==> config.mk <==
export PLATFORM = ihp-sg13g2
export DESIGN_NAME = cluster_event_async_rx
export DESIGN_NICKNAME = d
export VERILOG_FILES = /design/src/rtl/cluster_event_async_rx.sv
export SDC_FILE = /design/constraint.sdc
export NUM_CORES = 1
export LEC_CHECK = 0
export ABC_CLOCK_PERIOD_IN_PS = 1100
export BUFFER_PORTS_ARGS = -buffer_cell sg13g2_buf_2
export CAP_MARGIN = 20
export CORE_MARGIN = 22
export CORE_UTILIZATION = 40
export DETAILED_ROUTE_END_ITERATION = 8
export PLACE_DENSITY = 0.83
export SETUP_SLACK_MARGIN = 0.3
export SLEW_MARGIN = 20
export SYNTH_ARGS = -nofsm -noshare
export SYNTH_HDL_FRONTEND = slang
export SYNTH_SLANG_ARGS = --single-unit
==> constraint.sdc <==
create_clock -name clk_i -period 1.1 [get_ports clk_i]
set_input_delay 0.11 -clock clk_i [delete_from_list [all_inputs] [get_ports clk_i]]
set_output_delay 0.11 -clock clk_i [all_outputs]
set_load 0.005 [all_outputs]
==> src/rtl/cluster_event_async_rx.sv <==
// cluster_event_async_rx
// Cluster-side read end of the SoC->cluster asynchronous event FIFO.
// The Gray write pointer is synchronised into clk_i, event words are read
// straight out of the writer-held slot array into an output register, and
// the Gray read pointer is handed back to the writer.
//
// Ports:
//   clk_i / rst_i                 cluster clock, async active-high reset
//   async_cluster_events_wptr_i   Gray write pointer (asynchronous to clk_i)
//   async_cluster_events_data_i   slot array, bit b of slot s at [b][s]
//   async_cluster_events_rptr_o   registered Gray read pointer
//   evt_valid_o/evt_data_o/evt_ready_i  event handshake to the event unit
//   fill_o                        registered pending count (excl. output reg)
//   proto_err_o                   sticky: pointer distance exceeded DEPTH
module cluster_event_async_rx #(
    parameter int LOG_DEPTH   = 3,
    parameter int EVNT_WIDTH  = 8,
    parameter int SYNC_STAGES = 2   // 2 or 3
) (
    input  logic                                      clk_i,
    input  logic                                      rst_i,
    input  logic [LOG_DEPTH:0]                        async_cluster_events_wptr_i,
    input  logic [EVNT_WIDTH-1:0][2**LOG_DEPTH-1:0]   async_cluster_events_data_i,
    output logic [LOG_DEPTH:0]                        async_cluster_events_rptr_o,
    output logic                                      evt_valid_o,
    output logic [EVNT_WIDTH-1:0]                     evt_data_o,
    input  logic                                      evt_ready_i,
    output logic [LOG_DEPTH:0]                        fill_o,
    output logic                                      proto_err_o
);

    localparam int PW    = LOG_DEPTH + 1;
    localparam int DEPTH = 2 ** LOG_DEPTH;

    typedef enum logic [1:0] {
        IDLE,    // nothing presented
        HOLD,    // word presented, FIFO behind it empty
        STREAM   // word presented, more queued behind it
    } state_t;

    function automatic logic [PW-1:0] gray2bin(input logic [PW-1:0] g);
        logic [PW-1:0] b;
        b[PW-1] = g[PW-1];
        for (int i = PW - 2; i >= 0; i--) b[i] = b[i+1] ^ g[i];
        return b;
    endfunction

    logic [SYNC_STAGES-1:0][PW-1:0] sync_q;
    logic [PW-1:0]                  wptr_s, wptr_b;
    logic [PW-1:0]                  rptr_b, rptr_inc, diff;
    logic [EVNT_WIDTH-1:0]          slot_word;
    logic                           empty, load, valid_d;
    state_t                         state;

    // Plain flop chain on the Gray pointer; nothing combinational ahead of
    // stage 0 so only one bit can be in flight per writer increment.
    always_ff @(posedge clk_i or posedge rst_i) begin
        if (rst_i) sync_q <= '0;
        else       sync_q <= {sync_q[SYNC_STAGES-2:0], async_cluster_events_wptr_i};
    end

    assign wptr_s   = sync_q[SYNC_STAGES-1];
    assign wptr_b   = gray2bin(wptr_s);
    assign rptr_inc = rptr_b + 1'b1;
    assign diff     = wptr_b - rptr_b;
    // The registered Gray read pointer always equals gray(rptr_b), so it
    // doubles as the comparison operand for empty.
    assign empty    = (wptr_s == async_cluster_events_rptr_o);

    always_comb begin
        slot_word = '0;
        for (int b = 0; b < EVNT_WIDTH; b++)
            slot_word[b] = async_cluster_events_data_i[b][rptr_b[LOG_DEPTH-1:0]];
    end

    // Valid=0 with entries pending is a one-cycle transient handled as IDLE
    // (it loads immediately).
    always_comb begin
        if (!evt_valid_o) state = IDLE;
        else if (empty)   state = HOLD;
        else              state = STREAM;
    end

    always_comb begin
        load    = 1'b0;
        valid_d = evt_valid_o;
        case (state)
            IDLE:    load = !empty;
            HOLD:    if (evt_ready_i) valid_d = 1'b0;
            STREAM:  load = evt_ready_i;
            default: load = 1'b0;
        endcase
        if (load) valid_d = 1'b1;
    end

    always_ff @(posedge clk_i or posedge rst_i) begin
        if (rst_i) begin
            rptr_b                      <= '0;
            async_cluster_events_rptr_o <= '0;
            evt_valid_o                 <= 1'b0;
            evt_data_o                  <= '0;
            fill_o                      <= '0;
            proto_err_o                 <= 1'b0;
        end else begin
            evt_valid_o <= valid_d;
            if (load) begin
                evt_data_o                  <= slot_word;
                rptr_b                      <= rptr_inc;
                async_cluster_events_rptr_o <= rptr_inc ^ (rptr_inc >> 1);
            end
            fill_o <= diff;
            // Only flagged; the reader keeps draining regardless.
            if (diff > PW'(DEPTH)) proto_err_o <= 1'b1;
        end
    end

endmodule
==> impl_metrics.env, run 1 <==
export IMPL_status="finished with violations"
export IMPL_violations="setup timing"
export IMPL_cts_htree_levels=3
export IMPL_yosys_area_share_simple=0.114
export IMPL_drt_metal2_wl_um=4280
export IMPL_drc=0
export IMPL_nFillCells=400
export IMPL_cts_tree="built"
export IMPL_drv_slew=0
export IMPL_seqCellArea_um2=1430
export IMPL_cts_buffers=9
export IMPL_ctsRootBufferMaster="buf_4"
export IMPL_n_antenna_cell=0
export IMPL_clockBufferDepth=2
export IMPL_crit_slowest_cell="dfrbpq_2"
export IMPL_path_cells="xor2_1, xnor2_1, a22oi_1, mux2_1, and4_1, or3_1"
export IMPL_stdcell_area_um2=4720
export IMPL_drv_cap=0
export IMPL_crit_path_end_kind="flop"
export IMPL_worstSkewPairLatency_ps=210
export IMPL_worstHoldPathType="in -> reg"
export IMPL_syn_to_final_growth_pct=48.7
export IMPL_worst_slew_pin_slew_ps=231
export IMPL_grt_max_degree=9
export IMPL_hpwlAfterDp_um=6370
export IMPL_clock_skew_ps=4.60
export IMPL_std_cell_rows=23
export IMPL_grt_ovfl_total=0
export IMPL_critPathMaxStageDelay_ps=200
export IMPL_routed_wl_um=7940
export IMPL_synth_mux_area_frac=0.227
export IMPL_synthTopCellsByCount="29 x dfrbpq_1, 22 x a21oi_1, 16 x mux4_1, 13 x nor2_1, 11 x nor2b_1"
export IMPL_crit_buf_inv=0
export IMPL_crit_type="reg -> reg"
export IMPL_placed_cells=266
export IMPL_synth_main_ff_cell="dfrbpq_1"
export IMPL_worstPathArrival_ps=1330
export IMPL_critPathTopFamily="XOR/XNOR gates"
export IMPL_final_nets=367
export IMPL_syn_cell_area_um2=3170
export IMPL_layoutNonFillerInstCount=301
export IMPL_synth_xor_area_frac=0.0824
export IMPL_hold_viol=0
export IMPL_crit_path_max_fanout=3
export IMPL_synth_nets=228
export IMPL_p_sw_mw=1.43
export IMPL_die_area_um2=17700
export IMPL_multi_input_area_um2=1690
export IMPL_combPwrFrac=0.488
export IMPL_synth_most_common_cell="dfrbpq_1"
export IMPL_rsz0062_at_grt="true"
export IMPL_wl_metal3_um=3270
export IMPL_whs_ps=54.1
export IMPL_peakVddDrop_uv=9460
export IMPL_worst_slack_ps=-135
export IMPL_required_ps=1200
export IMPL_r2r_slack_ps=-130
export IMPL_design_core_area_um2=7720
export IMPL_placed_area_um2=4280
export IMPL_num_vias=1618
export IMPL_drt_initial_drc_count=69
export IMPL_p_leak_nw=225
export IMPL_power_density_nw_per_um2=1120
export IMPL_seq_power_share=0.397
export IMPL_total_power_mw=5.31
export IMPL_yosys_warnings=1
export IMPL_dr_wl_metal4_um=383
export IMPL_track_usage=0.0595
export IMPL_ios=89
export IMPL_setup_viol=2
export IMPL_clock_sinks=29
export IMPL_fmax_mhz=810
export IMPL_synth_compound_area_share=0.0841
export IMPL_fin_crit_ps=1230
export IMPL_wire_per_inst_um=26.4
export IMPL_synth_cell_types=23
export IMPL_ys_seq_area_frac=0.448
export IMPL_drv_fanout=0
export IMPL_fp_dieH_um=133
export IMPL_yosysTopAreaCellShare=0.448
export IMPL_vias_per_cell=5.38
export IMPL_slew_headroom=0.908
export IMPL_swShare=0.269
export IMPL_port_buffers=88
export IMPL_cp_start_kind="flop"
export IMPL_synth_seq_cells=29
export IMPL_path_clk_slew_ps=40
export IMPL_die_w_um=133
export IMPL_antenna_left=0
export IMPL_finalWeightedCongestion=0.614
export IMPL_synth_comb_area_leader="multiplexers"
export IMPL_grt_pass1_vias=1698
export IMPL_antenna_found_initial=0
export IMPL_tapCellCount=0
export IMPL_post_synth_cell_area_avg_um2=20.2
export IMPL_drive_above_1_share=0.475
export IMPL_syn_instance_count=157
export IMPL_grt_pass1_wl_um=11400
export IMPL_final_core_util=0.611
export IMPL_p_clk_frac=0.115
export IMPL_initial_utilization=0.411
export IMPL_period_share=1.12
export IMPL_netlist_top_cells_area="dfrbpq_1 45%, mux4_1 19%, a21oi_1 6.3%"
export IMPL_drtPass1Iterations=4
export IMPL_p_int_mw=3.88
export IMPL_synth_top_area_cell="dfrbpq_1"
timing repair:
| action | in CTS | in global routing |
|---|---|---|
| resized for setup | 5 | 13 |
| hold buffers | 4 | 0 |
| setup buffers | 4 | 11 |
| endpoints found under the hold margin | 4 | 0 |
| pin swaps | 10 | 9 |
| setup endpoints to repair | 20 | 22 |
cells by family (layout without fill, tap and decap cells):
logic type,Yosys count,count (layout)
AND/OR/NAND/NOR,42,42
AO/OA/AOI/OAI,29,29
flip-flops,29,29
multiplexers,22,22
XOR/XNOR,18,18
buffers and inverters,17,161
layout by cell type, fill, tap and decap left out:
cell / count
nor2b_1: 10
nor2b_2: 1
buf_2: 98
buf_1: 32
buf_4: 14
buf_8: 5
and4_1: 1
nand2b_1: 4
dlygate4sd3_1: 4
a21oi_1: 16
nor4_2: 1
xor2_1: 9
or2_1: 1
o21ai_1: 5
dfrbpq_2: 6
nand2_2: 1
nand4_1: 1
a21oi_2: 6
and2_1: 4
nand3_1: 1
nor2_2: 9
mux4_1: 16
inv_2: 1
or3_1: 1
a22oi_1: 2
nor2_1: 4
xnor2_1: 9
mux2_1: 6
dfrbpq_1: 23
inv_1: 6
buf_16: 1
nand2_1: 3
flip-flops by register name, summed over array words and instances, names as in the netlist:
name and count:
evt_valid_o 1, proto_err_o 1, rptr_b 3, evt_data_o 8, sync_q 4, fill_o 4
wptr_s 4, async_cluster_events_rptr_o 4
worst register-to-register path, delay by kind of cell (launching register included):
kind                      cells  stage delay (ps)
DFF                           1              200
muxes                         1              180
xor gates and xnor gates      2              360
and+or+nand+nor               2              240
AOI/OAI and AO/OA             1              140
through the flow:
stage                     setup slack (ps)  TNS (ps)
after floorplan                      -67.7     -97.3
after global placement                33.2         0
after detailed placement             -63.3     -63.3
after CTS                            -25.0     -25.0
after global routing                  -194      -679
final                                 -135      -215
cell type report:
| class | count | area share |
|---|---|---|
| clock inverter | 3 | 0.00346 |
| multi-input combinational | 111 | 0.359 |
| sequential | 29 | 0.303 |
| inverter | 4 | 0.00500 |
| clock buffer | 13 | 0.0338 |
| timing repair buffer | 141 | 0.295 |
power by group through the flow:
| stage | clock, mW | sequential [mW] | combinational [mW] |
|---|---|---|---|
| floorplan | 0 | 2.07 | 1.84 |
| global placement | 0 | 2.10 | 2.38 |
| detailed placement | 0 | 2.11 | 2.44 |
| CTS | 0.619 | 2.12 | 2.49 |
| global route | 0.664 | 2.14 | 2.80 |
| finish | 0.609 | 2.11 | 2.59 |
path summary, 6_finish.rpt:
kind,startpoint,to,cells after the start
max,wptr_s[3]$_DFF_PP0_,proto_err_o$_DFFE_PP0N_,6
max in group asynchronous,rst_i,async_cluster_events_rptr_o[1]$_DFFE_PP0P_,3
min,evt_ready_i,evt_valid_o$_DFFE_PP0P_,2
max reg2reg,wptr_s[3]$_DFF_PP0_,proto_err_o$_DFFE_PP0N_,6
min in group asynchronous,rst_i,evt_data_o[1]$_DFFE_PP0P_,2
min reg2reg,sync_q[0]$_DFF_PP0_,wptr_s[0]$_DFF_PP0_,0
routing by layer:
metal | up-vias | global-route usage | part of all wire
Metal5 | - | 0 | 0
Metal4 | 0 | 0 | 0.048
Metal3 | 53 | 0.0926 | 0.41
Metal2 | 687 | 0.153 | 0.54
Metal1 | 878 | - | -
Power figures use the tool's default switching activity.
==> inputs of run 2 (changes only) <==
==> constraint.sdc (replaced) <==
create_clock -name clk_i -period 1.1 [get_ports clk_i]
set_input_delay 0.165 -clock clk_i [delete_from_list [all_inputs] [get_ports clk_i]]
set_output_delay 0.165 -clock clk_i [all_outputs]
set_load 0.005 [all_outputs]
==> impl_metrics.env, run 2 (synthesized netlist as in run 1, its figures left out) <==
export IMPL_r2r_cells=6
export IMPL_critPathMaxStageDelay_ps=220
export IMPL_required_ps=1200
export IMPL_stdcell_area_um2=4730
export IMPL_antenna_left=0
export IMPL_design_core_area_um2=7720
export IMPL_syn_to_final_growth_pct=49.1
export IMPL_clockBufferDepth=2
export IMPL_crit_buf_inv=0
export IMPL_drv_cap=0
export IMPL_grt_max_degree=9
export IMPL_seq_power_share=0.393
export IMPL_worst_slew_pin_slew_ps=216
export IMPL_placed_area_um2=4290
export IMPL_cts_htree_levels=3
export IMPL_r2r_start="wptr_s[3]$_DFF_PP0_"
export IMPL_final_nets=363
export IMPL_cts_tree="built"
export IMPL_track_usage=0.0603
export IMPL_crit_path_frequent_cell="xor2_1"
export IMPL_ctsRootBufferMaster="buf_4"
export IMPL_crit_type="reg -> reg"
export IMPL_clock_sinks=29
export IMPL_hpwlAfterDp_um=6370
export IMPL_hold_path_end="sync_q[2]$_DFF_PP0_"
export IMPL_cts_buffers=9
export IMPL_worstPathArrival_ps=1330
export IMPL_p_leak_nw=225
export IMPL_port_buffers=88
export IMPL_tapCellCount=0
export IMPL_fin_crit_ps=1230
export IMPL_largest_register="evt_data_o"
export IMPL_die_area_um2=17700
export IMPL_critPathTopFamily="XOR/XNOR gates"
export IMPL_worst_slack_ps=-125
export IMPL_ios=89
export IMPL_p_clk_frac=0.105
export IMPL_crit_slowest_cell="mux2_1"
export IMPL_die_w_um=133
export IMPL_whs_ps=33.1
export IMPL_p_sw_mw=1.47
export IMPL_drc=0
export IMPL_power_density_nw_per_um2=1130
export IMPL_worstHoldPathCells=1
export IMPL_crit_path_end_kind="flop"
export IMPL_largest_reg_flops=8
export IMPL_violations="setup timing"
export IMPL_worstHoldPathType="in -> reg"
export IMPL_peakVddDrop_uv=8520
export IMPL_drive_above_1_share=0.505
export IMPL_antenna_found_initial=0
export IMPL_path_cells="xor2_1, xor2_1, o21ai_1, mux2_1, and4_1, or3_1"
export IMPL_status="finished with violations"
export IMPL_period_share=1.11
export IMPL_n_antenna_cell=0
export IMPL_final_common_cell="buf_2"
export IMPL_cp_start_kind="flop"
export IMPL_fp_dieH_um=133
export IMPL_path_clk_slew_ps=40
export IMPL_r2r_slack_ps=-130
export IMPL_p_int_mw=3.89
export IMPL_rr_endpoint="proto_err_o$_DFFE_PP0N_"
export IMPL_combPwrFrac=0.501
export IMPL_vias_per_cell=5.40
export IMPL_finalWeightedCongestion=0.614
export IMPL_layout_common_cells="99 x buf_2, 24 x dfrbpq_1, 24 x buf_1"
export IMPL_drt_initial_drc_count=49
export IMPL_slew_headroom=0.914
export IMPL_layoutNonFillerInstCount=293
export IMPL_crit_path_max_fanout=3
export IMPL_wire_per_inst_um=27.7
export IMPL_drtPass1Iterations=4
export IMPL_rsz0062_at_grt="true"
export IMPL_fmax_mhz=816
export IMPL_drv_slew=0
export IMPL_holdCritStartpoint="async_cluster_events_wptr_i[2]"
export IMPL_swShare=0.274
export IMPL_setup_viol=2
export IMPL_grt_ovfl_total=0
export IMPL_grt_pass1_wl_um=11300
export IMPL_grt_pass1_vias=1635
export IMPL_clock_skew_ps=2.96
export IMPL_hold_viol=0
export IMPL_placed_cells=266
export IMPL_initial_utilization=0.411
export IMPL_std_cell_rows=23
export IMPL_worstSkewPairLatency_ps=220
export IMPL_num_vias=1583
export IMPL_drv_fanout=0
export IMPL_routed_wl_um=8130
export IMPL_total_power_mw=5.36
## run 2: repair_timing
item | 4_1_cts | 5_1_grt
setup buffers | 11 | 4
resized for setup | 13 | 15
endpoints found under the setup margin | 21 | 22
pin swaps | 9 | 3
cloned | 0 | 0
hold buffers | 0 | 0
hold endpoints to repair | 0 | 0
## run 2: area by class of cell
type | count | area (um2)
sequential | 29 | 1430
clock inverter | 3 | 16.3
fill | 400 | 2990
inverter | 4 | 23.6
multi-input combinational | 111 | 1700
timing repair buffer | 137 | 1430
clock buffer | 9 | 131
## run 2: how the worst max path moves through the flow
stage | to | slack, ps | startpoint | cells after the start
floorplan | proto_err_o$_DFFE_PP0N_ | -70 | wptr_s[3]$_DFF_PP0_ | 6
global placement | proto_err_o$_DFFE_PP0N_ | 30 | wptr_s[3]$_DFF_PP0_ | 6
global route | proto_err_o$_DFFE_PP0N_ | -170 | wptr_s[2]$_DFF_PP0_ | 6
finish | proto_err_o$_DFFE_PP0N_ | -130 | wptr_s[3]$_DFF_PP0_ | 6
detailed placement | proto_err_o$_DFFE_PP0N_ | -40 | wptr_s[3]$_DFF_PP0_ | 6
CTS | proto_err_o$_DFFE_PP0N_ | -30 | wptr_s[2]$_DFF_PP0_ | 6
## run 2: per-stage QoR
step | setup TNS (ps) | util | setup slack, ps
after floorplan | -97.3 | - | -67.7
after global placement | 0 | 0.555 | 33.4
after detailed placement | -42.2 | 0.555 | -41.8
after CTS | -30.3 | 0.595 | -30.3
after global routing | -658 | 0.613 | -173
final | -204 | 0.613 | -125
## run 2: per-layer routing
layer	vias up	wire (um)	GRT usage
Metal5	-	0	0
Metal3	30	3320	0.0914
Metal4	0	170	0
Metal2	685	4640	0.158
Metal1	868	-	-
## run 2: power groups by stage
| stage | registers [mW] | logic [mW] | clock network, mW |
|---|---|---|---|
| final | 2.11 | 2.69 | 0.564 |
| after global routing | 2.14 | 2.86 | 0.624 |
| after CTS | 2.11 | 2.54 | 0.581 |
| after detailed placement | 2.11 | 2.44 | 0 |
| after global placement | 2.10 | 2.38 | 0 |
| after floorplan | 2.07 | 1.84 | 0 |
==> inputs of run 3 (changes only) <==
--- a/config.mk
+++ b/config.mk
@@ -5,13 +5,14 @@
 export SDC_FILE = /design/constraint.sdc
 export NUM_CORES = 1
 export LEC_CHECK = 0
-export ABC_CLOCK_PERIOD_IN_PS = 1100
-export BUFFER_PORTS_ARGS = -buffer_cell sg13g2_buf_2
+export ABC_CLOCK_PERIOD_IN_PS = 1400
+export BUFFER_PORTS_ARGS = -buffer_cell sg13g2_buf_4
 export CAP_MARGIN = 20
 export CORE_MARGIN = 22
 export CORE_UTILIZATION = 40
+export CTS_BUF_LIST = sg13g2_buf_8
 export DETAILED_ROUTE_END_ITERATION = 8
-export PLACE_DENSITY = 0.83
+export PLACE_DENSITY = 0.8
 export SETUP_SLACK_MARGIN = 0.3
 export SLEW_MARGIN = 20
 export SYNTH_ARGS = -nofsm -noshare
==> constraint.sdc (replaced) <==
create_clock -name clk_i -period 1.4 [get_ports clk_i]
set_input_delay 0.21 -clock clk_i [delete_from_list [all_inputs] [get_ports clk_i]]
set_output_delay 0.21 -clock clk_i [all_outputs]
set_load 0.005 [all_outputs]
==> impl_metrics.env, run 3 (synthesized netlist as in run 1, its figures left out) <==
export IMPL_routed_wl_um=8430
export IMPL_dr_wl_metal4_um=322
export IMPL_r2r_start="wptr_s[3]$_DFF_PP0_"
export IMPL_finalWeightedCongestion=0.625
export IMPL_antenna_left=0
export IMPL_path_cells="xor2_1, xnor2_1, buf_1, a22oi_1, mux2_2, and4_1, or3_1"
export IMPL_track_usage=0.0642
export IMPL_peakVddDrop_uv=4740
export IMPL_largest_register="evt_data_o"
export IMPL_rr_endpoint="proto_err_o$_DFFE_PP0N_"
export IMPL_grt_pass1_wl_um=12100
export IMPL_drc=0
export IMPL_p_leak_nw=213
export IMPL_r2r_cells=7
export IMPL_clockBufferDepth=2
export IMPL_die_area_um2=17700
export IMPL_nFillCells=364
export IMPL_layoutNonFillerInstCount=292
export IMPL_ios=89
export IMPL_syn_to_final_growth_pct=62.9
export IMPL_hold_path_end="sync_q[0]$_DFF_PP0_"
export IMPL_rsz0062_at_grt="true"
export IMPL_crit_type="reg -> reg"
export IMPL_drv_cap=0
export IMPL_worstHoldPathCells=1
export IMPL_worstPathArrival_ps=1330
export IMPL_placed_cells=255
export IMPL_drtPass1Iterations=4
export IMPL_cts_tree="built"
export IMPL_drt_initial_drc_count=90
export IMPL_status="complete, no violations"
export IMPL_total_power_mw=4.52
export IMPL_worstHoldPathType="in -> reg"
export IMPL_dr_max_layer_used="Metal4"
export IMPL_hpwlAfterDp_um=6280
export IMPL_hold_viol=0
export IMPL_power_density_nw_per_um2=875
export IMPL_final_common_cell="buf_4"
export IMPL_grt_ovfl_total=0
export IMPL_holdCritStartpoint="async_cluster_events_wptr_i[0]"
export IMPL_layout_common_cells="93 x buf_4, 27 x buf_1, 23 x dfrbpq_1"
export IMPL_r2r_slack_ps=110
export IMPL_grt_max_degree=9
export IMPL_tapCellCount=0
export IMPL_cts_htree_levels=3
export IMPL_initial_utilization=0.411
export IMPL_path_clk_slew_ps=20
export IMPL_slew_headroom=0.911
export IMPL_die_w_um=133
export IMPL_worstSkewPairLatency_ps=160
export IMPL_grt_pass1_vias=1710
export IMPL_required_ps=1450
export IMPL_num_vias=1615
export IMPL_port_buffers=88
export IMPL_setup_viol=0
export IMPL_drive_above_1_share=0.442
export IMPL_ctsRootBufferMaster="buf_8"
export IMPL_fmax_mhz=776
export IMPL_drt_metal2_wl_um=4350
export IMPL_clock_skew_ps=3.01
export IMPL_placed_area_um2=4510
export IMPL_n_antenna_cell=0
export IMPL_final_nets=359
export IMPL_stdcell_area_um2=5170
export IMPL_fp_dieH_um=133
export IMPL_cp_start_kind="flop"
export IMPL_crit_path_end_kind="flop"
export IMPL_wire_per_inst_um=28.9
export IMPL_drv_slew=0
export IMPL_clock_sinks=29
export IMPL_design_core_area_um2=7720
export IMPL_period_share=0.921
export IMPL_drv_fanout=0
export IMPL_worst_slew_pin_slew_ps=223
export IMPL_critPathMaxStageDelay_ps=230
export IMPL_fin_crit_ps=1290
export IMPL_std_cell_rows=23
export IMPL_crit_path_max_fanout=3
export IMPL_vias_per_cell=5.53
export IMPL_antenna_found_initial=0
export IMPL_whs_ps=133
export IMPL_largest_reg_flops=8
export IMPL_wl_metal3_um=3750
export IMPL_fin_setup_tns_ps=0
export IMPL_cts_buffers=9
export IMPL_crit_slowest_cell="mux2_2"
==> run 3: changes by cell type in the layout (fill, tap and decap cells not counted), sizes merged <==
cell  before  now
inv        7   10
buf      146  142
==> run 3: through the flow <==
stage / util / setup WS (ps)
detailed placement: 0.584 / 160
finish: 0.669 / 111
CTS: 0.633 / 216
floorplan: - / 232
global placement: 0.584 / 193
global route: 0.669 / 65.2
==> run 3: where the power goes <==
part | internal (mW) | switching [mW]
logic | 1.36 | 0.771
registers | 1.52 | 0.147
clock network | 0.483 | 0.239
==> run 3: final cells by class <==
class	instances	area, um2	area share
timing repair buffer	133	1820	0.353
multi-input combinational	111	1650	0.318
sequential	29	1430	0.277
clock buffer	9	212	0.0411
clock inverter	6	32.7	0.00632
inverter	4	21.8	0.00421
==> run 3: worst max-delay path by stage <==
stage / from / endpoint / slack, ps / cells after the start
6_report: wptr_s[3]$_DFF_PP0_ / proto_err_o$_DFFE_PP0N_ / 110 / 7
3_5_place_dp: wptr_s[3]$_DFF_PP0_ / proto_err_o$_DFFE_PP0N_ / 160 / 6
3_3_place_gp: wptr_s[3]$_DFF_PP0_ / proto_err_o$_DFFE_PP0N_ / 190 / 6
4_1_cts: wptr_s[3]$_DFF_PP0_ / fill_o[1]$_DFF_PP0_ / 220 / 9
2_1_floorplan: wptr_s[3]$_DFF_PP0_ / proto_err_o$_DFFE_PP0N_ / 230 / 6
5_1_grt: wptr_s[3]$_DFF_PP0_ / proto_err_o$_DFFE_PP0N_ / 70 / 7
==> run 3: routing by layer <==
| metal | global-route usage | vias up |
|---|---|---|
| Metal3 | 0.108 | 37 |
| Metal5 | 0 | - |
| Metal2 | 0.153 | 710 |
| Metal1 | - | 868 |
| Metal4 | 0.00106 | 0 |
==> run 3: timing repair <==
item                       in CTS  in global routing
hold buffers                    0                  0
setup buffers                  15                  7
gates cloned                    0                  0
pin swaps                       7                  8
resized for setup               9                 36
setup endpoints to repair      13                 15
==> run 3: critical path: cells and delay by family, from the launching register on <==
kind,cells,cell delay [ps]
AO/OA/AOI/OAI,1,120
flip-flops,1,190
multiplexers,1,230
buffers and inverters,1,100
AND/OR/NAND/NOR,2,210
XOR/XNOR,2,320
